This run uses the IHP SG13G2 PDK with a modified .lib file. The gates' delay, capacitance and power values were changed, so the results differ from those of the original IHP SG13G2. The other PDK files (.lef, .gds, wire RC) are unchanged.

<file path="config.mk">
export PLATFORM = ihp-sg13g2
export DESIGN_NAME = noc_vc_merge_arb_flat
export DESIGN_NICKNAME = d
export VERILOG_FILES = /design/src/rtl/noc_vc_merge_arb_pkg.sv /design/src/rtl/noc_vc_merge_arb_if.sv /design/src/rtl/noc_rr_arbiter.sv /design/src/rtl/noc_vc_merge_arb.sv /design/src/flat_wrapper.sv
export SDC_FILE = /design/constraint.sdc
export NUM_CORES = 1
export LEC_CHECK = 0
export ABC_AREA = 1
export BUFFER_PORTS_ARGS = -buffer_cell sg13g2_buf_2
export CAP_MARGIN = 20
export CORE_ASPECT_RATIO = 1.75
export CORE_MARGIN = 20
export CORE_UTILIZATION = 61
export CTS_BUF_LIST = sg13g2_buf_8
export CTS_CLUSTER_DIAMETER = 200
export DETAILED_ROUTE_END_ITERATION = 8
export GPL_TIMING_DRIVEN = 0
export LIB_FILES = /design/modified/sg13g2_stdcell_typ_1p20V_25C.lib
export MAX_ROUTING_LAYER = Metal4
export PLACE_DENSITY_LB_ADDON = 0.05
export SYNTH_ARGS = -nofsm -noshare
export SYNTH_HDL_FRONTEND = slang
export SYNTH_SLANG_ARGS = --single-unit
export TNS_END_PERCENT = 20
</file>
<file path="constraint.sdc">
create_clock -name noc_clk -period 1.3 [get_ports noc_clk]
set_input_delay 0.26 -clock noc_clk [delete_from_list [all_inputs] [get_ports noc_clk]]
set_output_delay 0.26 -clock noc_clk [all_outputs]
set_load 0.05 [all_outputs]
</file>
<file path="src/rtl/noc_vc_merge_arb_pkg.sv">
// Shared NoC types and defaults for the VC merge arbiter
// and the arbiter it reuses.
package noc_vc_merge_arb_pkg;

  localparam int Noc_Flit_Width = 64;
  localparam int Noc_VC_Channel = 4;
  localparam int Noc_VC_Fifo_Depth = 8;

  typedef enum logic {
    ARB_RR = 1'b0,
    ARB_FIXED = 1'b1
  } arb_mode_e;

  typedef struct packed {
    logic [Noc_Flit_Width-1:0] flit;
    logic last;
    logic [$clog2(Noc_VC_Channel)-1:0] vc_id;
  } merge_entry_t;

endpackage

</file>
<file path="src/rtl/noc_vc_merge_arb_if.sv">
// VC-side and port-side flit handshake bundle
// for the merge arbiter.
interface noc_vc_merge_arb_if
  import noc_vc_merge_arb_pkg::*;
#(
  parameter int CHANNELS = Noc_VC_Channel,
  parameter int FLIT_WIDTH = Noc_Flit_Width,
  parameter int FIFO_DEPTH = Noc_VC_Fifo_Depth,
  parameter int VCW = $clog2(CHANNELS)
);

  logic [CHANNELS-1:0] i_valid;
  logic [CHANNELS-1:0][FLIT_WIDTH-1:0] i_flit;
  logic [CHANNELS-1:0] i_last;
  logic [CHANNELS-1:0] o_ready;
  logic [CHANNELS-1:0] o_vc_ready;
  logic o_valid;
  logic [FLIT_WIDTH-1:0] o_flit;
  logic o_last;
  logic [VCW-1:0] o_vc_id;
  logic i_ready;
  logic [CHANNELS-1:0] o_grant;
  logic [$clog2(FIFO_DEPTH):0] o_count;

  modport master (
    output i_valid, i_flit, i_last, i_ready,
    input o_ready, o_vc_ready, o_valid, o_flit,
    input o_last, o_vc_id, o_grant, o_count
  );

  modport slave (
    input i_valid, i_flit, i_last, i_ready,
    output o_ready, o_vc_ready, o_valid, o_flit,
    output o_last, o_vc_id, o_grant, o_count
  );

endinterface

</file>
<file path="src/rtl/noc_rr_arbiter.sv">
// Combinational one-hot arbiter: round-robin from a
// pointer, or fixed priority with lowest index winning.
module noc_rr_arbiter
  import noc_vc_merge_arb_pkg::*;
#(
  parameter int N = 4,
  parameter int PW = $clog2(N)
) (
  input  logic [N-1:0]  req,
  input  logic [PW-1:0] ptr,
  input  arb_mode_e     mode,
  output logic [N-1:0]  grant
);

  always_comb begin
    logic found;
    logic [PW:0] sum;
    logic [PW-1:0] idx;
    grant = '0;
    found = 1'b0;
    sum = '0;
    idx = '0;
    for (int k = 0; k < N; k++) begin
      sum = {1'b0, ptr} + (PW+1)'(k);
      if (sum >= (PW+1)'(N)) sum = sum - (PW+1)'(N);
      idx = (mode == ARB_FIXED) ? PW'(k) : sum[PW-1:0];
      if (!found && req[idx]) begin
        grant[idx] = 1'b1;
        found = 1'b1;
      end
    end
  end

endmodule

</file>
<file path="src/rtl/noc_vc_merge_arb.sv">
// Merges per-VC flit streams into one output port through
// a built-in arbiter, wormhole lock and FWFT merge FIFO.
module noc_vc_merge_arb
  import noc_vc_merge_arb_pkg::*;
#(
  parameter int CHANNELS = Noc_VC_Channel,
  parameter int FLIT_WIDTH = Noc_Flit_Width,
  parameter int FIFO_DEPTH = Noc_VC_Fifo_Depth,
  parameter int THRESHOLD = FIFO_DEPTH - 2,
  parameter int ARB_MODE = 0,
  parameter int PACKET_LOCK = 1,
  parameter int VCW = $clog2(CHANNELS)
) (
  input logic noc_clk,
  input logic noc_rst,
  noc_vc_merge_arb_if.slave bus
);

  localparam int AW = $clog2(FIFO_DEPTH);
  localparam int CW = AW + 1;
  localparam logic [0:0] IDLE = 1'b0;
  localparam logic [0:0] LOCKED = 1'b1;
  localparam arb_mode_e MODE =
    (ARB_MODE != 0) ? ARB_FIXED : ARB_RR;

  typedef struct packed {
    logic [FLIT_WIDTH-1:0] flit;
    logic last;
    logic [VCW-1:0] vc_id;
  } entry_t;

  logic [0:0] state;
  logic [VCW-1:0] lock_vc;
  logic [VCW-1:0] ptr;
  logic [VCW-1:0] gidx;
  logic [CHANNELS-1:0] arb_grant;
  logic [CHANNELS-1:0] grant;
  entry_t mem [FIFO_DEPTH];
  entry_t head;
  logic [AW-1:0] wr_ptr;
  logic [AW-1:0] rd_ptr;
  logic [CW-1:0] count;
  logic [CW-1:0] count_nxt;
  logic full;
  logic push;
  logic pop;
  logic tail;
  logic vc_rdy;

  noc_rr_arbiter #(
    .N(CHANNELS),
    .PW(VCW)
  ) u_arb (
    .req(bus.i_valid),
    .ptr(ptr),
    .mode(MODE),
    .grant(arb_grant)
  );

  // A held lock keeps the grant even through input bubbles.
  always_comb begin
    grant = '0;
    if (!noc_rst)
      grant = (state == LOCKED) ?
        (CHANNELS'(1) << lock_vc) : arb_grant;
  end

  always_comb begin
    gidx = '0;
    for (int k = 0; k < CHANNELS; k++)
      if (grant[k]) gidx = VCW'(k);
  end

  assign full = (count == CW'(FIFO_DEPTH));
  assign push = |(bus.i_valid & bus.o_ready);
  assign pop = bus.o_valid & bus.i_ready;
  assign tail = bus.i_last[gidx];
  assign count_nxt = count + CW'(push) - CW'(pop);

  always_ff @(posedge noc_clk or posedge noc_rst) begin
    if (noc_rst) begin
      state <= IDLE;
      lock_vc <= '0;
      ptr <= '0;
    end else if (push) begin
      state <= (PACKET_LOCK != 0 && !tail) ? LOCKED : IDLE;
      lock_vc <= gidx;
      if (PACKET_LOCK == 0 || tail)
        ptr <= (gidx == VCW'(CHANNELS - 1)) ?
          '0 : gidx + 1'b1;
    end
  end

  always_ff @(posedge noc_clk or posedge noc_rst) begin
    if (noc_rst) begin
      wr_ptr <= '0;
      rd_ptr <= '0;
      count <= '0;
      vc_rdy <= 1'b1;
    end else begin
      if (push) wr_ptr <= wr_ptr + 1'b1;
      if (pop) rd_ptr <= rd_ptr + 1'b1;
      count <= count_nxt;
      vc_rdy <= (count_nxt < CW'(THRESHOLD));
    end
  end

  always_ff @(posedge noc_clk)
    if (push) mem[wr_ptr] <= {bus.i_flit[gidx], tail, gidx};

  always_comb begin
    head = '0;
    if (bus.o_valid) head = mem[rd_ptr];
  end

  assign bus.o_valid = (count != '0);
  assign bus.o_ready = grant & {CHANNELS{!full}};
  assign bus.o_grant = grant;
  assign bus.o_count = count;
  assign bus.o_vc_ready = {CHANNELS{vc_rdy}};
  assign bus.o_flit = head.flit;
  assign bus.o_last = head.last;
  assign bus.o_vc_id = head.vc_id;

endmodule

</file>
<file path="src/flat_wrapper.sv">
// flat-port wrapper written by rule: the top's interface ports become plain ports
module noc_vc_merge_arb_flat import noc_vc_merge_arb_pkg::*;
#(
  parameter int CHANNELS = Noc_VC_Channel,
  parameter int FLIT_WIDTH = Noc_Flit_Width,
  parameter int FIFO_DEPTH = Noc_VC_Fifo_Depth,
  parameter int THRESHOLD = FIFO_DEPTH - 2,
  parameter int ARB_MODE = 0,
  parameter int PACKET_LOCK = 1,
  parameter int VCW = $clog2(CHANNELS)
)
  (noc_clk, noc_rst, bus_i_valid, bus_i_flit, bus_i_last, bus_i_ready, bus_o_ready, bus_o_vc_ready, bus_o_valid, bus_o_flit, bus_o_last, bus_o_vc_id, bus_o_grant, bus_o_count);
  noc_vc_merge_arb_if #(.CHANNELS(CHANNELS), .FLIT_WIDTH(FLIT_WIDTH), .FIFO_DEPTH(FIFO_DEPTH), .VCW(VCW)) bus_i ();
  input logic noc_clk;
  input logic noc_rst;
  input wire logic [$bits(bus_i.i_valid)-1:0] bus_i_valid;
  input wire logic [$bits(bus_i.i_flit)-1:0] bus_i_flit;
  input wire logic [$bits(bus_i.i_last)-1:0] bus_i_last;
  input wire logic [$bits(bus_i.i_ready)-1:0] bus_i_ready;
  output wire logic [$bits(bus_i.o_ready)-1:0] bus_o_ready;
  output wire logic [$bits(bus_i.o_vc_ready)-1:0] bus_o_vc_ready;
  output wire logic [$bits(bus_i.o_valid)-1:0] bus_o_valid;
  output wire logic [$bits(bus_i.o_flit)-1:0] bus_o_flit;
  output wire logic [$bits(bus_i.o_last)-1:0] bus_o_last;
  output wire logic [$bits(bus_i.o_vc_id)-1:0] bus_o_vc_id;
  output wire logic [$bits(bus_i.o_grant)-1:0] bus_o_grant;
  output wire logic [$bits(bus_i.o_count)-1:0] bus_o_count;
  assign bus_i.i_valid = bus_i_valid;
  assign bus_i.i_flit = bus_i_flit;
  assign bus_i.i_last = bus_i_last;
  assign bus_i.i_ready = bus_i_ready;
  assign bus_o_ready = bus_i.o_ready;
  assign bus_o_vc_ready = bus_i.o_vc_ready;
  assign bus_o_valid = bus_i.o_valid;
  assign bus_o_flit = bus_i.o_flit;
  assign bus_o_last = bus_i.o_last;
  assign bus_o_vc_id = bus_i.o_vc_id;
  assign bus_o_grant = bus_i.o_grant;
  assign bus_o_count = bus_i.o_count;
  noc_vc_merge_arb #(.CHANNELS(CHANNELS), .FLIT_WIDTH(FLIT_WIDTH), .FIFO_DEPTH(FIFO_DEPTH), .THRESHOLD(THRESHOLD), .ARB_MODE(ARB_MODE), .PACKET_LOCK(PACKET_LOCK), .VCW(VCW)) u_core (.noc_clk(noc_clk), .noc_rst(noc_rst), .bus(bus_i));
endmodule
</file>
<file path="ihp-sg13g2_excerpts/config.mk">
# Excerpt of ihp-sg13g2/config.mk
# The design's config.mk overrides what is set with ?=.
export DONT_USE_CELLS += \
sg13g2_lgcp_1 \
sg13g2_sighold \
sg13g2_slgcp_1 \
sg13g2_dfrbp_2
export CORE_MARGIN ?= 17.5
export PLACE_DENSITY ?= 0.65
export MIN_ROUTING_LAYER    ?= Metal2
export MAX_ROUTING_LAYER    ?= Metal5
</file>
<file path="ihp-sg13g2_excerpts/tech.lef">
# Excerpt of ihp-sg13g2/lef/sg13g2_tech.lef
LAYER Metal2
  TYPE ROUTING ;
  DIRECTION VERTICAL ;
  PITCH 0.48 ;
  WIDTH 0.20 ;
END Metal2
LAYER Metal3
  TYPE ROUTING ;
  DIRECTION HORIZONTAL ;
  PITCH 0.42 ;
  WIDTH 0.20 ;
END Metal3
LAYER Metal4
  TYPE ROUTING ;
  DIRECTION VERTICAL ;
  PITCH 0.48 ;
  WIDTH 0.20 ;
END Metal4
LAYER Metal5
  TYPE ROUTING ;
  DIRECTION HORIZONTAL ;
  PITCH 0.42 ;
  WIDTH 0.20 ;
END Metal5
# Excerpt of ihp-sg13g2/lef/sg13g2_stdcell.lef
SITE CoreSite
  CLASS CORE ;
  SIZE 0.48 BY 3.78 ;
END CoreSite
</file>
<file path="ihp-sg13g2_excerpts/setRC.tcl">
# Excerpt of ihp-sg13g2/setRC.tcl
# Resistance in kohm and capacitance in pF, per um of wire. Final timing uses extracted values instead.
set_layer_rc -layer Metal2 -resistance 2.53519E-03 -capacitance 1.69121E-04
set_layer_rc -layer Metal3 -resistance 1.54329E-03 -capacitance 1.82832E-04
set_layer_rc -layer Metal4 -resistance 6.31424E-04 -capacitance 1.66454E-04
set_layer_rc -layer Metal5 -resistance 6.84051E-04 -capacitance 8.57431E-05
set_wire_rc -signal -resistance 2.07259E-03 -capacitance 1.73072E-04
set_wire_rc -clock -resistance 2.48603E-03 -capacitance 1.44812E-04
</file>
<file path="ihp-sg13g2_excerpts/modified/cells.lib">
/* modified .lib: these are not the original PDK's values */
/* Excerpt of the modified library that the flow read. It holds, for a selection of cell families,
   the type with the most total area after synthesis of the first run. It also covers part of the
   worst setup path after synthesis of the first run. Delay tables are given for some arcs of that
   path, cut to the rows and columns near its slews and loads. Where several tables fit an arc's
   edges, the slowest sets its delay; tables that set no delay on this path are left out. The other
   tables are samples, cut to their first index points. Other cells, attributes and tables are
   omitted. */
/* /design/modified/sg13g2_stdcell_typ_1p20V_25C.lib (modified) */
library (sg13g2_stdcell_typ_1p20V_25C) {
  delay_model : table_lookup;
  capacitive_load_unit (1,pf);
  leakage_power_unit : "1pW";
  time_unit : "1ns";
  voltage_unit : "1V";
  nom_voltage : 1.2;
  power_lut_template (POWER_7x7ds1) {
    variable_1 : input_transition_time;
    variable_2 : total_output_net_capacitance;
  }
  lu_table_template (TIMING_DELAY_7x7ds1) {
    variable_1 : input_net_transition;
    variable_2 : total_output_net_capacitance;
  }
  power_lut_template (passive_POWER_7x1ds1) {
    variable_1 : input_transition_time;
  }
  cell (sg13g2_a21oi_1) {
    area : 9.072;
    cell_leakage_power : 113.332;
    pin (Y) {
      direction : "output";
      function : "!((A1*A2)+B1)";
      max_capacitance : 0.3;
      timing () {
        related_pin : "A1";
        timing_sense : negative_unate;
        timing_type : combinational;
        cell_rise (TIMING_DELAY_7x7ds1) {
          index_1 ("0.0186, 0.0966, 0.174");
          index_2 ("0.001, 0.0234, 0.039");
          values ( \
            "0.0375282, 0.142962, 0.214989", \
            "0.0581182, 0.16893, 0.241295", \
            "0.0693893, 0.190762, 0.264048" \
          );
        }
      }
    }
    pin (A1) {
      direction : "input";
      capacitance : 0.00277281;
      rise_capacitance : 0.00274705;
      fall_capacitance : 0.00279857;
    }
    pin (A2) {
      direction : "input";
      capacitance : 0.00280553;
      rise_capacitance : 0.00284815;
      fall_capacitance : 0.00276291;
    }
    pin (B1) {
      direction : "input";
      capacitance : 0.00264803;
      rise_capacitance : 0.0027129;
      fall_capacitance : 0.00258317;
    }
  }
  cell (sg13g2_and2_1) {
    area : 9.072;
    cell_leakage_power : 110.088;
    pin (X) {
      direction : "output";
      function : "(A*B)";
      max_capacitance : 0.3;
      timing () {
        related_pin : "A";
        timing_sense : positive_unate;
        timing_type : combinational;
        cell_rise (TIMING_DELAY_7x7ds1) {
          index_1 ("0.0186, 0.0966, 0.174");
          index_2 ("0.001, 0.0234, 0.039");
          values ( \
            "0.051712, 0.105364, 0.139452", \
            "0.07682, 0.131231, 0.16526", \
            "0.0932966, 0.148352, 0.182557" \
          );
        }
      }
    }
    pin (A) {
      direction : "input";
      capacitance : 0.00233916;
      rise_capacitance : 0.00234082;
      fall_capacitance : 0.00233748;
    }
    pin (B) {
      direction : "input";
      capacitance : 0.00233323;
      rise_capacitance : 0.00238234;
      fall_capacitance : 0.00228412;
    }
  }
  cell (sg13g2_buf_8) {
    area : 23.5872;
    cell_leakage_power : 602.64;
    pin (X) {
      direction : "output";
      function : "A";
      max_capacitance : 2.4;
      timing () {
        related_pin : "A";
        timing_sense : positive_unate;
        timing_type : combinational;
        cell_fall (TIMING_DELAY_7x7ds1) {
          index_1 ("0.0186, 0.0966, 0.174");
          index_2 ("0.001, 0.1872");
          values ( \
            "0.0409765, 0.0835796", \
            "0.0651287, 0.108518", \
            "0.0812091, 0.126005" \
          );
        }
      }
    }
    pin (A) {
      direction : "input";
      capacitance : 0.00822315;
      rise_capacitance : 0.0083605;
      fall_capacitance : 0.00808581;
    }
  }
  cell (sg13g2_dfrbpq_1) {
    area : 48.9888;
    cell_leakage_power : 439.044;
    pin (Q) {
      direction : "output";
      function : "IQ";
      max_capacitance : 0.3;
      timing () {
        related_pin : "CLK";
        timing_sense : non_unate;
        timing_type : rising_edge;
        cell_rise (TIMING_DELAY_7x7ds1) {
          index_1 ("0.0186, 0.0966, 0.174");
          index_2 ("0.001, 0.0234, 0.039");
          values ( \
            "0.112545, 0.15952, 0.190708", \
            "0.139596, 0.186985, 0.218256", \
            "0.158077, 0.20538, 0.236643" \
          );
        }
      }
    }
    pin (CLK) {
      direction : "input";
      capacitance : 0.00224344;
      rise_capacitance : 0.00240517;
      fall_capacitance : 0.00205475;
      internal_power () {
        rise_power (passive_POWER_7x1ds1) {
          index_1 ("0.0186, 0.0966, 0.174");
          values ( \
            "0.0142504, 0.013752, 0.0137861" \
          );
        }
      }
    }
    pin (D) {
      direction : "input";
      capacitance : 0.00114989;
      rise_capacitance : 0.00114172;
      fall_capacitance : 0.00115807;
    }
    pin (RESET_B) {
      direction : "input";
      capacitance : 0.00412019;
      rise_capacitance : 0.00412824;
      fall_capacitance : 0.00411349;
    }
    ff (IQ,IQN) {
      clear : "RESET_B'";
      clocked_on : "CLK";
      next_state : "D";
    }
  }
  cell (sg13g2_inv_1) {
    area : 5.4432;
    cell_leakage_power : 51.0326;
    pin (Y) {
      direction : "output";
      function : "!(A)";
      max_capacitance : 0.3;
    }
    pin (A) {
      direction : "input";
      capacitance : 0.00237998;
      rise_capacitance : 0.00242294;
      fall_capacitance : 0.00233704;
    }
  }
  cell (sg13g2_inv_2) {
    area : 7.2576;
    pin (Y) {
      direction : "output";
      function : "!(A)";
      max_capacitance : 0.6;
      timing () {
        related_pin : "A";
        timing_sense : negative_unate;
        timing_type : combinational;
        cell_rise (TIMING_DELAY_7x7ds1) {
          index_1 ("0.0186, 0.0966");
          index_2 ("0.001, 0.0468, 0.078");
          values ( \
            "0.0180606, 0.0851451, 0.128824", \
            "0.0340001, 0.127983, 0.173414" \
          );
        }
      }
    }
    pin (A) {
      direction : "input";
      capacitance : 0.00471015;
      rise_capacitance : 0.00479441;
      fall_capacitance : 0.00462588;
    }
  }
  cell (sg13g2_nand2_1) {
    area : 7.2576;
    pin (Y) {
      direction : "output";
      function : "!(A*B)";
      max_capacitance : 0.3;
      timing () {
        related_pin : "B";
        timing_sense : negative_unate;
        timing_type : combinational;
        cell_fall (TIMING_DELAY_7x7ds1) {
          index_1 ("0.0186, 0.0966");
          index_2 ("0.001, 0.0234");
          values ( \
            "0.030503, 0.111512", \
            "0.0519341, 0.143602" \
          );
        }
      }
    }
    pin (A) {
      direction : "input";
      capacitance : 0.00308795;
      rise_capacitance : 0.00313257;
      fall_capacitance : 0.00304332;
    }
    pin (B) {
      direction : "input";
      capacitance : 0.00318659;
      rise_capacitance : 0.00331275;
      fall_capacitance : 0.00306041;
    }
  }
  cell (sg13g2_nand2_2) {
    area : 10.8864;
    cell_leakage_power : 152.565;
    pin (Y) {
      direction : "output";
      function : "!(A*B)";
      max_capacitance : 0.6;
    }
    pin (A) {
      direction : "input";
      capacitance : 0.00598303;
      rise_capacitance : 0.00608212;
      fall_capacitance : 0.00588396;
    }
    pin (B) {
      direction : "input";
      capacitance : 0.00611305;
      rise_capacitance : 0.00636897;
      fall_capacitance : 0.00585713;
    }
  }
  cell (sg13g2_nor2_1) {
    area : 7.2576;
    cell_leakage_power : 84.582;
    pin (Y) {
      direction : "output";
      function : "!(A+B)";
      max_capacitance : 0.3;
      internal_power () {
        related_pin : "B";
        rise_power (POWER_7x7ds1) {
          index_1 ("0.0186, 0.0966, 0.174");
          index_2 ("0.001, 0.0234, 0.039");
          values ( \
            "0.00197527, 0.00234472, 0.00234694", \
            "0.0019015, 0.00212074, 0.00215215", \
            "0.00203776, 0.00210118, 0.00211801" \
          );
        }
      }
    }
    pin (A) {
      direction : "input";
      capacitance : 0.00291905;
      rise_capacitance : 0.00289169;
      fall_capacitance : 0.00294641;
    }
    pin (B) {
      direction : "input";
      capacitance : 0.0028023;
      rise_capacitance : 0.00287306;
      fall_capacitance : 0.00273153;
    }
  }
  cell (sg13g2_nor2b_1) {
    area : 9.072;
    pin (Y) {
      direction : "output";
      function : "!(A+!B_N)";
      max_capacitance : 0.3;
      timing () {
        related_pin : "A";
        timing_sense : negative_unate;
        timing_type : combinational;
        cell_rise (TIMING_DELAY_7x7ds1) {
          index_1 ("0.0186, 0.0966, 0.174");
          index_2 ("0.001, 0.0234, 0.039");
          values ( \
            "0.0190739, 0.0907675, 0.139458", \
            "0.0314572, 0.109814, 0.158567", \
            "0.0381328, 0.127873, 0.177395" \
          );
        }
      }
    }
    pin (A) {
      direction : "input";
      capacitance : 0.00280654;
      rise_capacitance : 0.00287748;
      fall_capacitance : 0.0027356;
    }
    pin (B_N) {
      direction : "input";
      capacitance : 0.00217529;
      rise_capacitance : 0.00220428;
      fall_capacitance : 0.00214631;
    }
  }
  cell (sg13g2_o21ai_1) {
    area : 9.072;
    cell_leakage_power : 105.111;
    pin (Y) {
      direction : "output";
      function : "!((A1+A2)*B1)";
      max_capacitance : 0.3;
      timing () {
        related_pin : "B1";
        timing_sense : negative_unate;
        timing_type : combinational;
        when : "(!A1 * A2)";
        cell_rise (TIMING_DELAY_7x7ds1) {
          index_1 ("0.0186, 0.0966, 0.174");
          index_2 ("0.001, 0.0234");
          values ( \
            "0.0235902, 0.0934767", \
            "0.0449928, 0.13253", \
            "0.0562611, 0.165105" \
          );
        }
      }
      internal_power () {
        related_pin : "B1";
        rise_power (POWER_7x7ds1) {
          index_1 ("0.0186, 0.0966, 0.174");
          index_2 ("0.001, 0.0234, 0.039");
          values ( \
            "0.00226124, 0.00294696, 0.00293678", \
            "0.00205646, 0.00263182, 0.00268385", \
            "0.00225444, 0.00243867, 0.00262073" \
          );
        }
      }
    }
    pin (A1) {
      direction : "input";
      capacitance : 0.00306811;
      rise_capacitance : 0.0031524;
      fall_capacitance : 0.00298382;
    }
    pin (A2) {
      direction : "input";
      capacitance : 0.00303995;
      rise_capacitance : 0.00321006;
      fall_capacitance : 0.00286983;
    }
    pin (B1) {
      direction : "input";
      capacitance : 0.00292076;
      rise_capacitance : 0.00300265;
      fall_capacitance : 0.00283887;
    }
  }
  cell (sg13g2_tiehi) {
    area : 7.2576;
    cell_leakage_power : 57.4854;
    pin (L_HI) {
      direction : "output";
      function : "1";
    }
  }
  cell (sg13g2_xnor2_1) {
    area : 14.5152;
    cell_leakage_power : 323.313;
    pin (Y) {
      direction : "output";
      function : "!(A^B)";
      max_capacitance : 0.3;
      timing () {
        related_pin : "A";
        timing_sense : non_unate;
        timing_type : combinational;
        cell_rise (TIMING_DELAY_7x7ds1) {
          index_1 ("0.0186, 0.0966, 0.174");
          index_2 ("0.001, 0.0234, 0.039");
          values ( \
            "0.0353575, 0.12117, 0.179626", \
            "0.0532596, 0.142079, 0.200771", \
            "0.0643807, 0.160139, 0.219338" \
          );
        }
      }
    }
    pin (A) {
      direction : "input";
      capacitance : 0.00562179;
      rise_capacitance : 0.00565498;
      fall_capacitance : 0.0055886;
    }
    pin (B) {
      direction : "input";
      capacitance : 0.00508831;
      rise_capacitance : 0.00510961;
      fall_capacitance : 0.00506701;
    }
  }
}
</file>
# results with the modified .lib
Cells and area after synthesis of the first run, for the excerpt's cell types
{"cell_type": "dfrbpq_1", "count": 552, "area_um2": 27041.8}
{"cell_type": "nor2_1", "count": 576, "area_um2": 4180.4}
{"cell_type": "o21ai_1", "count": 452, "area_um2": 4100.5}
{"cell_type": "inv_1", "count": 593, "area_um2": 3227.8}
{"cell_type": "nand2_2", "count": 262, "area_um2": 2852.2}
{"cell_type": "buf_8", "count": 118, "area_um2": 2783.3}
{"cell_type": "nor2b_1", "count": 268, "area_um2": 2431.3}
{"cell_type": "nand2_1", "count": 196, "area_um2": 1422.5}
{"cell_type": "a21oi_1", "count": 88, "area_um2": 798.3}
{"cell_type": "xnor2_1", "count": 6, "area_um2": 87.1}
{"cell_type": "inv_2", "count": 5, "area_um2": 36.3}
{"cell_type": "and2_1", "count": 1, "area_um2": 9.1}
{"cell_type": "tiehi", "count": 1, "area_um2": 7.3}
{"cell_type": "types not in the excerpt (17)", "count": 895, "area_um2": 9874.1}
{"cell_type": "total", "count": 4013, "area_um2": 58852.0}

Worst setup path after synthesis of the first run, arc by arc
Ideal clock, no wire load.
{"block": "synth_path_start", "path_type": "in2reg", "input_arrival_ns": 0.2600}
{"cell_type": "inv_2", "arc": "A -> Y", "edges": "fall -> rise", "input_transition_ns": 0.0000, "load_pF": 0.0141, "arc_delay_ns": 0.0316}
{"cell_type": "nor2_1", "arc": "B -> Y", "edges": "rise -> fall", "input_transition_ns": 0.0328, "load_pF": 0.0027, "arc_delay_ns": 0.0163}
{"cell_type": "nor2_1", "arc": "B -> Y", "edges": "fall -> rise", "input_transition_ns": 0.0111, "load_pF": 0.0029, "arc_delay_ns": 0.0239}
{"cell_type": "nor2_1", "arc": "B -> Y", "edges": "rise -> fall", "input_transition_ns": 0.0223, "load_pF": 0.0056, "arc_delay_ns": 0.0183}
{"cell_type": "nor2_2", "arc": "A -> Y", "edges": "fall -> rise", "input_transition_ns": 0.0169, "load_pF": 0.0176, "arc_delay_ns": 0.0478}
{"cell_type": "nand2_2", "arc": "A -> Y", "edges": "rise -> fall", "input_transition_ns": 0.0482, "load_pF": 0.0034, "arc_delay_ns": 0.0360}
{"cell_type": "buf_4", "arc": "A -> X", "edges": "fall -> fall", "input_transition_ns": 0.0250, "load_pF": 0.0217, "arc_delay_ns": 0.0519}
{"cell_type": "nor3_1", "arc": "C -> Y", "edges": "fall -> rise", "input_transition_ns": 0.0206, "load_pF": 0.0055, "arc_delay_ns": 0.0517}
{"cell_type": "nor3_2", "arc": "A -> Y", "edges": "rise -> fall", "input_transition_ns": 0.0587, "load_pF": 0.0052, "arc_delay_ns": 0.0258}
{"cell_type": "nor2_2", "arc": "B -> Y", "edges": "fall -> rise", "input_transition_ns": 0.0170, "load_pF": 0.0056, "arc_delay_ns": 0.0241}
{"cell_type": "nor2b_2", "arc": "A -> Y", "edges": "rise -> fall", "input_transition_ns": 0.0243, "load_pF": 0.0131, "arc_delay_ns": 0.0199}
{"cell_type": "nor2_2", "arc": "B -> Y", "edges": "fall -> rise", "input_transition_ns": 0.0208, "load_pF": 0.0610, "arc_delay_ns": 0.1133}
{"cell_type": "nor2_2", "arc": "A -> Y", "edges": "rise -> fall", "input_transition_ns": 0.1431, "load_pF": 0.0081, "arc_delay_ns": 0.0398}
{"cell_type": "buf_8", "arc": "A -> X", "edges": "fall -> fall", "input_transition_ns": 0.0254, "load_pF": 0.0484, "arc_delay_ns": 0.0539}
{"cell_type": "buf_16", "arc": "A -> X", "edges": "fall -> fall", "input_transition_ns": 0.0219, "load_pF": 0.1129, "arc_delay_ns": 0.0550}
{"cell_type": "buf_16", "arc": "A -> X", "edges": "fall -> fall", "input_transition_ns": 0.0240, "load_pF": 0.0274, "arc_delay_ns": 0.0457}
{"cell_type": "nor2b_1", "arc": "A -> Y", "edges": "fall -> rise", "input_transition_ns": 0.0138, "load_pF": 0.0055, "arc_delay_ns": 0.0327}
{"cell_type": "nor3_2", "arc": "B -> Y", "edges": "rise -> fall", "input_transition_ns": 0.0346, "load_pF": 0.0052, "arc_delay_ns": 0.0199}
{"cell_type": "nor2_2", "arc": "B -> Y", "edges": "fall -> rise", "input_transition_ns": 0.0145, "load_pF": 0.0084, "arc_delay_ns": 0.0282}
{"cell_type": "buf_8", "arc": "A -> X", "edges": "rise -> rise", "input_transition_ns": 0.0280, "load_pF": 0.0444, "arc_delay_ns": 0.0503}
{"cell_type": "nand2_1", "arc": "B -> Y", "edges": "rise -> fall", "input_transition_ns": 0.0232, "load_pF": 0.0028, "arc_delay_ns": 0.0385}
{"cell_type": "o21ai_1", "arc": "B1 -> Y", "edges": "fall -> rise", "input_transition_ns": 0.0299, "load_pF": 0.0011, "arc_delay_ns": 0.0272}
{"block": "synth_capture", "arrival_time_ns": 1.1116, "t_required_ns": 1.2110, "path_slack_ns": 0.0994}

# results with the modified .lib
==> results.md, run 1 <==
* Final setup vio count at 607
* Hpwl dp at 141000 um
* Comb pwr share at 0.528
* CTS tree: built
* Crit-path max FO at 8
* PortBufs at 349
* Unique masters post-synth at 30
* Clock transition at path regs at 20 ps
* CTS buffer count at 86
* Die ar. at 0.124 mm2
* Sw Ratio at 0.332
* H-tree levels at 4
* Final wirelength at 208000 um
* Synth Register Bits at 552
* Violated checks: max-fanout violations, negative setup slack
* N_taps at 0
* Largest delay share family, worst path: buffers and inverters
* Die Height at 451 um
* Layout Utilization at 0.842
* Row count at 107
* Count leader, synth: inv_1
* Cell count after synthesis at 4013
* Clk sinks at 552
* PnR worst setup slack at -225 ps
* GRT overflow at 0
* Vias in the first global route at 30514
* Leakage at 1620 nW
* Tmin final at 1520 ps
* Slew HR at 0.902
* Clk pwr share at 0.092
* Crit-path most repeated cell: nor2_2
* Antenna violations before repair at 0
* Hold slack at 210 ps
* Crit path arrival time at 1640 ps
* Largest area contributor in the netlist: dfrbpq_1
* Max-Cap Viols at 0
* GRT Total Usage at 0.267
* Final #Nets at 5636
* Crit start category: register
* Final Max Tran Viols at 0
* Worst slew pin tran at 245 ps
* Pint at 0.0831 W
* ANT nets after route at 0
* Worst hold path class: register to register
* Ys flop type: dfrbpq_1
* Worst Skew at 9.03 ps
* Max-fanout violation count at 1
* Fin. Hold Viols at 0
* Final Cell Area at 0.0798 mm2
* Critical path type: register to register
* Share of cells above drive strength 1 at 0.323
* Power Density at 1560 mW/mm2
* Vias/cell at 6.58
* Area grow syn2layout at 35.6%
* WP buf/inv at 11
* Max VDD drop at 42000 uV
* Worst skew pair latency at 220 ps
* DRC at 0
* Largest net degree at the start of global routing at 17
* Slowest cell on the critical path: dfrbpq_1
* Clock buffer depth at 3
* Syn Area/Cell at 14.7 um2
* CP required at 1410 ps
* Chip Width at 275 um
* Initial Utilization at 0.621
* Status: finished with violations
* Ant diodes at 0
* Final period util at 1.17
* Area contributors post-synth: dfrbpq_1, nor2_1, o21ai_1
* Global-route wire length before repair at 262000 um
* RSZ-0062 raised after global routing: true
* WL/cell at 38.7 um
* Ports at 351
* Yosys top cell area share at 0.459
* Vias at 35388
* CP endpoint kind: register
* P_sw at 0.0412 W
* Sequential share of the synthesized area at 0.459
* Post-synth top cells: inv_1, nor2_1, dfrbpq_1
* Number of detailed-routing iterations run before antenna repair at 5
* Placed cell areas at 0.0678 mm2
* CORE AREA at 0.0947 mm2
* Max stage delay on crit path at 130 ps
* Drt initial violations at 4332
* Mapped Area at 0.0589 mm2
* Root buffer cell: buf_8
* Reg power frac at 0.380
* Synthesis Warnings at 1
* FMAX at 656 MHz
* Final GP Congestion at 0.760
[placed cells by master (no fill, tap or decap)]
| master | count |
|---|---|
| a22oi_1 | 45 |
| nor2b_2 | 49 |
| o21ai_1 | 452 |
| nand2_1 | 170 |
| and2_1 | 1 |
| nor4_1 | 55 |
| nor2_2 | 123 |
| xor2_1 | 3 |
| buf_16 | 115 |
| nor4_2 | 37 |
| nor2b_1 | 228 |
| a21oi_2 | 20 |
| a21oi_1 | 81 |
| nor3_1 | 262 |
| tiehi | 536 |
| nand3_1 | 2 |
| buf_4 | 152 |
| nand2_2 | 288 |
| inv_8 | 4 |
| buf_2 | 382 |
| xnor2_1 | 6 |
| nor3_2 | 151 |
| inv_1 | 582 |
| nor2_1 | 533 |
| dfrbpq_2 | 3 |
| dfrbpq_1 | 549 |
| buf_8 | 393 |
| inv_2 | 14 |
| buf_1 | 137 |
| nand2b_2 | 1 |
| inv_4 | 4 |
[sequential cells by signal (all words and copies together) (netlist names)]
name,flops
u_core.vc_rdy,1
u_core.ptr,2
u_core.state,1
u_core.rd_ptr,3
u_core.mem,536
u_core.lock_vc,2
u_core.wr_ptr,3
u_core.bus.o_count,4
[per-stage QoR]
step           instances  setup slack [ps]  total power, W  setup TNS, ps
6_report            5378              -225           0.124         -59840
2_1_floorplan       4548              99.4          0.0782              0
3_3_place_gp        4897              -351          0.0909         -37570
4_1_cts             5300              -186           0.116         -53780
3_5_place_dp        5155              -716          0.0945        -335210
5_1_grt             5378              -299           0.128        -111940
[power groups by stage]
stage | logic [W] | clock network, W | registers, W
floorplan | 0.0321 | 0 | 0.0461
global placement | 0.0444 | 0 | 0.0465
detailed placement | 0.0478 | 0 | 0.0467
CTS | 0.0587 | 0.0110 | 0.0466
global route | 0.0684 | 0.0118 | 0.0475
finish | 0.0657 | 0.0114 | 0.0472
[timing repair]
action,in CTS,in global routing
gates resized for setup,875,378
setup buffers,60,89
setup endpoints to repair,623,618
pin swaps,83,84
hold buffers,0,0
[worst min-delay path: cells and delay by family (launching register included)]
family | cells | cell delay (ps)
flip-flops | 1 | 120
AND/OR/NAND/NOR | 1 | 30
AO/OA/AOI/OAI | 1 | 30
[cell type report]
type	count	area [um2]
fill	3219	15000
multi-input combinational	2507	24300
sequential	552	27000
timing repair buffer	750	11900
clock buffer	97	2290
buffer	332	6970
inverter	604	3390
tie	536	3890
[cells by family after synthesis]
| kind of cell | Yosys count | synth area share |
|---|---|---|
| compound gates | 598 | 0.0947 |
| xor+xnor | 9 | 0.00222 |
| buf+inv | 953 | 0.153 |
| flops | 552 | 0.459 |
| other cells | 1 | 0.000123 |
| simple gates | 1900 | 0.290 |
[final timing paths]
path | start | end | slack (ps) | cells after the start
min in group asynchronous | noc_rst | u_core.wr_ptr[1] | 330 | 3
worst min register to register | u_core.mem[6][2] | u_core.mem[6][2] | 210 | 2
worst max-delay path | u_core.ptr[0] | u_core.mem[7][3] | -220 | 25
worst max register to register | u_core.ptr[0] | u_core.mem[7][3] | -220 | 25
max in group asynchronous | noc_rst | u_core.bus.o_count[0] | 600 | 5
worst min-delay path | u_core.mem[6][2] | u_core.mem[6][2] | 210 | 2
[per-layer routing]
layer,wire length (um),vias to the layer above,GRT usage
Metal1,-,15223,-
Metal2,92000,16558,0.479
Metal3,75800,3607,0.253
Metal4,40200,0,0.0715
Metal5,0,-,-
No activity file was read; power rests on OpenSTA's default activity.
==> run 2, diff against run 1 <==
- ABC_AREA: 1 -> 0
- CORE_UTILIZATION: 61 -> 59
# results with the modified .lib
==> run 2 against run 1 <==
  * The run still ends with max-fanout violations, negative setup slack unresolved
  * Largest cell class unchanged
  * Routed wire length down 30%
  * Count of clock-buffer cells in the layout unchanged
  * Cell count down 26%
  * Setup slack better by 2.9 ps
  * Critical path type unchanged
  * Worst hold slack worse by 12 ps
  * Sequential power down 1%
  * First-iteration DRC count down 52%
  * Maximum frequency up 0.19%
  * Clock skew down 1.7 ps
==> results.md, run 2 <==
* Most frequent cells in the layout: dfrbpq_1, tiehi, buf_2
* Global-route wire length before repair at 206000 um (-21%)
* Share of cells above drive strength 1 at 0.248 (-0.0750)
* Max-fanout violation count at 1 (unchanged)
* Max VDD drop at 54900 uV (+31%)
* CTS buffer count at 86 (unchanged)
* Area of the multi-input gates at 0.0198 mm2 (-18%)
* WP buf/inv at 9 (-2)
* Synthesis Warnings at 1 (unchanged)
* Worst skew pair latency at 210 ps (about the same)
* Max-Cap Viols at 0 (unchanged)
* Crit-path max FO at 8 (unchanged)
* Clock buffer depth at 3 (unchanged)
* Final Max Tran Viols at 0 (unchanged)
* Reg power frac at 0.460 (+0.080)
* Ports at 351 (unchanged)
* Biggest register: u_core.mem
* H-tree levels at 4 (unchanged)
* P_sw at 0.0275 W (-33%)
* N_taps at 0 (unchanged)
* Syn Area/Cell at 18.7 um2 (+27%)
* Ys flop type: dfrbpq_1
* CORE AREA at 0.0827 mm2 (-13%)
* Final period util at 1.17 (-0.00226)
* Routed wl Metal3 at 55600 um (-27%)
* Hold slack at 198 ps (-11.9 ps)
* Area grow syn2layout at 33.3%
* Max stage delay on crit path at 190 ps (+60 ps)
* Final #Nets at 4229 (-25%)
* GRT overflow at 0 (unchanged)
* Worst hold path class: register to register
* Yosys top cell area share at 0.544 (+0.0848)
* Final setup vio count at 590 (-2.8%)
* Clk pwr share at 0.109 (+0.017)
* PnR worst setup slack at -222 ps (+2.94 ps)
* Status: finished with violations
* Sequential Area at 0.0271 mm2 (about the same)
* Largest net degree at the start of global routing at 17 (unchanged)
* Count leader, synth: dfrbpq_1
* Critical path type: register to register
* Largest delay share family, worst path: buffers and inverters
* Violated checks: max-fanout violations, negative setup slack
* Final Cell Area at 0.0662 mm2 (-17%)
* Placed instance count at 3750 (-27%)
* Die Height at 424 um (-6.0%)
* Number of standard cells in the final layout excluding fillers at 3971 (-26%)
* CP endpoint kind: register
* Final wirelength at 145000 um (-30%)
* DRC at 0 (unchanged)
* PortBufs at 344 (-1.4%)
* Fill cells at 3087 (-4.1%)
* Max reg flops at 536 (unchanged)
* Comb pwr share at 0.432 (-0.096)
* CP required at 1420 ps (about the same)
* Pint at 0.0741 W (-11%)
* Unique masters post-synth at 34 (+13%)
* Fin. Hold Viols at 0 (unchanged)
* Post-synth top cells: dfrbpq_1, nand2_1, a21oi_1
* RSZ-0062 raised after global routing: true
* Number of detailed-routing iterations run before antenna repair at 5 (unchanged)
* Hold-fix buffers, CTS at 0 (unchanged)
* WL/cell at 36.4 um (-5.8%)
* Synth Register Bits at 552 (unchanged)
* Mapped Area at 0.0497 mm2 (-16%)
* Antenna violations before repair at 0 (unchanged)
* CP Cell Sequence: nor2b_2 -> o21ai_1 -> buf_2 -> buf_1 -> a221oi_1 -> buf_1 -> or4_1 -> and2_2 -> buf_16 -> buf_1 -> buf_16 -> buf_8 -> buf_16 -> a221oi_1 -> buf_4 -> o21ai_1
* WL Metal2 at 75000 um (-18%)
* Crit start category: register
* Chip Width at 259 um (-5.6%)
* Worst Skew at 7.32 ps (-1.70 ps)
* Clk sinks at 552 (unchanged)
* Root buffer cell: buf_8
* Commonest non-fill, non-tap cell in the layout: dfrbpq_1
* Slowest cell on the critical path: or4_1
* Crit path arrival time at 1640 ps (about the same)
* Row count at 100 (-6.5%)
* Tmin final at 1520 ps (-2.94 ps)
* Slew HR at 0.885 (-0.0175)
* Drt initial violations at 2078 (-52%)
* Largest area contributor in the netlist: dfrbpq_1
* Power Density at 1530 mW/mm2 (-1.6%)
* Metal4 routed WL at 14000 um (-65%)
* Vias in the first global route at 24733 (-19%)
* Total chip power at 0.102 W (-18%)
* ANT nets after route at 0 (unchanged)
* GRT Total Usage at 0.231 (-0.0354)
* Worst slew pin tran at 289 ps (+43.9 ps)
* Setup total negative slack at -76390 ps (-16540 ps)
* Sequential share of the synthesized area at 0.544 (+0.0848)
* Vias/cell at 6.58 (about the same)
* Hpwl dp at 111000 um (-22%)
* Ant diodes at 0 (unchanged)
* Final GP Congestion at 0.821 (+8.0%)
* Clock transition at path regs at 20 ps (about the same)
* Area contributors post-synth: dfrbpq_1, mux4_1, a21oi_1
* Vias at 26148 (-26%)
* Placed cell areas at 0.0583 mm2 (-14%)
* CTS tree: built
* Leakage at 1540 nW (-5.2%)
* FMAX at 657 MHz (+0.19%)
* Cell count after synthesis at 2664 (-34%)
* Die ar. at 0.110 mm2 (-11%)
* Initial Utilization at 0.601 (-0.0207)
* Sw Ratio at 0.270 (-0.0611)
run 2: changes by cell type after synthesis, moves of 262 or more:
cell / delta
a21oi_1: +315
inv_1: -578
nand2_1: +278
nor2_1: -300
nor2b_1: -262
nor3_1: -356
run 2: area by class of cell:
type                            count  area share
Clock buffer                       97      0.0345
Timing Repair Buffer              689       0.136
Inverter                           16     0.00156
Buffer                            297      0.0619
Multi-Input combinational cell   1784       0.299
Tie cell                          536      0.0587
Sequential cell                   552       0.408
run 2: per-stage QoR:
step | util | worst slack (ps)
4_1_cts | 0.784 | -243
5_1_grt | 0.801 | -315
2_1_floorplan | - | -38.0
6_report | 0.801 | -222
3_5_place_dp | 0.705 | -688
3_3_place_gp | 0.687 | -459
run 2: cell families (layout without fill, tap and decap cells):
kind of cell / count (synthesis) / in the layout / share of synthesized area
AND/OR/NAND/NOR: 872 / 872 / 0.133
flip-flops: 552 / 552 / 0.544
AO/OA/AOI/OAI: 760 / 760 / 0.147
XOR/XNOR: 7 / 7 / 0.00204
multiplexers: 145 / 145 / 0.107
other: 1 / 536 / 0.000146
buffers and inverters: 327 / 1099 / 0.0670
run 2: power groups by stage:
stage,Combinational (W),Sequential (W),Clock (W)
2_1_floorplan,0.0237,0.0457,0
3_3_place_gp,0.0319,0.0462,0
3_5_place_dp,0.0341,0.0466,0
4_1_cts,0.0408,0.0465,0.0109
5_1_grt,0.0460,0.0471,0.0115
6_report,0.0438,0.0467,0.0110
run 2: repair_timing:
action,CTS,global route
setup buffers,110,49
resized for setup,522,215
pin swaps,124,113
endpoints found under the setup margin,613,617
run 2: worst paths after layout:
check / startpoint / end / slack, ps / cells past startpoint
hold reg to reg: u_core.mem[4][60] / u_core.mem[4][60] / 200 / 2
min in group asynchronous: noc_rst / u_core.wr_ptr[2] / 340 / 3
setup / recovery: u_core.ptr[1] / u_core.mem[3][66] / -220 / 16
setup reg to reg: u_core.ptr[1] / u_core.mem[3][66] / -220 / 16
max in group asynchronous: noc_rst / u_core.lock_vc[0] / 780 / 4
hold / removal: u_core.mem[4][60] / u_core.mem[4][60] / 200 / 2
run 2: metal layers:
| metal | track usage | share of wire | vias to the layer above |
|---|---|---|---|
| Metal5 | - | 0 | - |
| Metal4 | 0.0243 | 0.097 | 0 |
| Metal3 | 0.222 | 0.38 | 1627 |
| Metal2 | 0.449 | 0.52 | 12613 |
| Metal1 | - | - | 11908 |
run 2: worst min-delay path, cell delays in order (launching register included):
cell and delay, ps:
dfrbpq_1 120, nor2_1 30, a21oi_1 20
==> run 3, diff against run 2 <==
- SKIP_LAST_GASP: not set -> 1
# results with the modified .lib
==> run 3 against run 2 <==
  * The run still ends with max-fanout violations, negative setup slack unresolved
  * Critical path depth fell by 1
  * First-iteration DRC count is 4.0% higher
  * Sequential cell count unchanged
  * Largest power group unchanged
  * Highest routed layer unchanged
==> results.md, run 3 (synthesized netlist as in run 2, its figures left out) <==
* Max-Cap Viols at 0 (unchanged)
* CP endpoint: u_core.mem[4][36]
* Final period util at 1.21 (+0.0384)
* Chip Width at 259 um (unchanged)
* CTS tree: built
* Slew HR at 0.886 (+0.00136)
* Final Max Tran Viols at 0 (unchanged)
* Max VDD drop at 54800 uV (-0.15%)
* Global-route wire length before repair at 206000 um (about the same)
* Worst slack, placed at -688 ps (unchanged)
* Vias at 26383 (+0.90%)
* Terminus of the critical flop-to-flop path: u_core.mem[4][36]
* Max reg flops at 536 (unchanged)
* Fill cells at 3121 (+1.1%)
* Share of cells above drive strength 1 at 0.248 (+0.000690)
* N_taps at 0 (unchanged)
* H-tree levels at 4 (unchanged)
* Setup total negative slack at -82440 ps (-6050 ps)
* Largest net degree at the start of global routing at 17 (unchanged)
* Fin. Hold Viols at 0 (unchanged)
* CTS buffer count at 86 (unchanged)
* Max-fanout violation count at 1 (unchanged)
* Worst hold path class: register to register
* Area grow syn2layout at 32.4%
* Hold slack at 197 ps (-0.539 ps)
* Final setup vio count at 582 (-1.4%)
* Worst Setup SP: u_core.ptr[1]
* Die ar. at 0.110 mm2 (unchanged)
* Leakage at 1560 nW (+1.1%)
* Critical path type: register to register
* Total chip power at 0.101 W (-0.94%)
* Crit path arrival time at 1700 ps (+60 ps)
* Placed cell areas at 0.0583 mm2 (unchanged)
* Crit-path max FO at 8 (unchanged)
* Root buffer cell: buf_8
* Final #Nets at 4222 (-0.17%)
* Most frequent cells in the layout: dfrbpq_1, tiehi, nand2_1
* Power Density at 1530 mW/mm2 (-0.23%)
* CORE AREA at 0.0827 mm2 (unchanged)
* Ports at 351 (unchanged)
* Number of detailed-routing iterations run before antenna repair at 5 (unchanged)
* RSZ-0062 raised after global routing: true
* DRC at 0 (unchanged)
* Ant diodes at 0 (unchanged)
* Antenna violations before repair at 0 (unchanged)
* FMAX at 636 MHz (-3.2%)
* Worst slew pin tran at 285 ps (-3.41 ps)
* Status: finished with violations
* Row count at 100 (unchanged)
* Crit start category: register
* PortBufs at 344 (unchanged)
* Biggest register: u_core.mem
* Final Cell Area at 0.0658 mm2 (-0.70%)
* Vias in the first global route at 24746 (+0.053%)
* Clk sinks at 552 (unchanged)
* PnR worst setup slack at -272 ps (-49.9 ps)
* GRT Total Usage at 0.232 (+0.000600)
* Initial Utilization at 0.601 (unchanged)
* Vias/cell at 6.66 (+1.1%)
* Violated checks: max-fanout violations, negative setup slack
* WL/cell at 36.6 um (+0.54%)
* Tmin final at 1570 ps (+49.9 ps)
* Worst r2r path cells at 15 (-1)
* Hold-fix buffers, CTS at 0 (unchanged)
* Clock transition at path regs at 20 ps (about the same)
* Hold depth at 2 (unchanged)
* Final GP Congestion at 0.821 (unchanged)
* Die Height at 424 um (unchanged)
* Commonest non-fill, non-tap cell in the layout: dfrbpq_1
* FF-to-FF Start: u_core.ptr[1]
* Drt initial violations at 2161 (+4.0%)
* ANT nets after route at 0 (unchanged)
* Worst skew pair latency at 210 ps (about the same)
* Clock buffer depth at 3 (unchanged)
* Flop-to-flop setup slack at -270 ps (-50 ps)
* Hpwl dp at 111000 um (unchanged)
* GRT overflow at 0 (unchanged)
* CP required at 1420 ps (about the same)
* Worst Skew at 5.14 ps (-2.19 ps)
* CP endpoint kind: register
* Final wirelength at 145000 um (+0.36%)
==> run 3: cell types whose count changed in the layout (fill, tap and decap cells not counted), moves of 2 or more <==
| cell | before | now |
|---|---|---|
| a21oi_1 | 322 | 296 |
| buf_4 | 140 | 130 |
| buf_8 | 198 | 206 |
| nand2_1 | 462 | 468 |
| nor4_1 | 4 | 2 |
| buf_16 | 63 | 47 |
| nor4_2 | 2 | 4 |
| nand2_2 | 13 | 7 |
| buf_1 | 212 | 227 |
| buf_2 | 470 | 466 |
| a21oi_2 | 82 | 108 |
==> run 3: through the flow <==
step | utilization | std cells
floorplan | - | 3199
global placement | 0.687 | 3543
detailed placement | 0.705 | 3750
CTS | 0.781 | 3952
global route | 0.795 | 3964
finish | 0.795 | 3964
==> run 3: how the worst min path moves through the flow <==
stage | endpoint | slack [ps] | start
4_1_cts | u_core.mem[4][11] | 200 | u_core.mem[4][11]
6_report | u_core.mem[4][37] | 200 | u_core.mem[4][37]
3_5_place_dp | u_core.mem[4][55] | 190 | u_core.mem[4][55]
5_1_grt | u_core.mem[4][11] | 200 | u_core.mem[4][11]
2_1_floorplan | u_core.mem[1][10] | 190 | u_core.mem[1][10]
3_3_place_gp | u_core.mem[0][42] | 190 | u_core.mem[0][42]
==> run 3: repair_timing <==
action / in CTS / in global routing
resized for setup: 472 / 211
endpoints found under the setup margin: 613 / 616
gates cloned: 0 / 0
pin swaps: 88 / 93
setup buffers: 110 / 32
==> run 3: layout make-up <==
class	count	area (um2)	share of cell area
timing repair buffer	680	8380	0.127
buffer	299	4090	0.0621
clock buffer	97	2290	0.0348
tie	536	3890	0.0591
multi-input combinational	1784	20000	0.304
inverter	16	99.8	0.00152
sequential	552	27100	0.411
==> run 3: layer usage <==
metal   global-route usage  vias up  share of wire  wire [um]
Metal5                   -        -              0          0
Metal4              0.0244        0           0.11      16000
Metal3               0.222     1881           0.38      55500
Metal2               0.452    12603           0.51      73700
Metal1                   -    11899              -          -
==> run 3: power breakdown <==
| group | internal, W | switching (W) |
|---|---|---|
| clock | 0.00699 | 0.00406 |
| sequential | 0.0439 | 0.00280 |
| combinational | 0.0222 | 0.0206 |
==> run 3: critical path, cell delays in order (launching register included) <==
cell and delay [ps]:
dfrbpq_2 150, nor2b_2 20, o21ai_1 90, buf_2 70
buf_1 40, a221oi_1 70, buf_1 60, or4_1 190
and2_2 110, buf_16 60, buf_16 50, buf_16 40
buf_8 40, a221oi_1 250, buf_4 150, a21oi_1 70
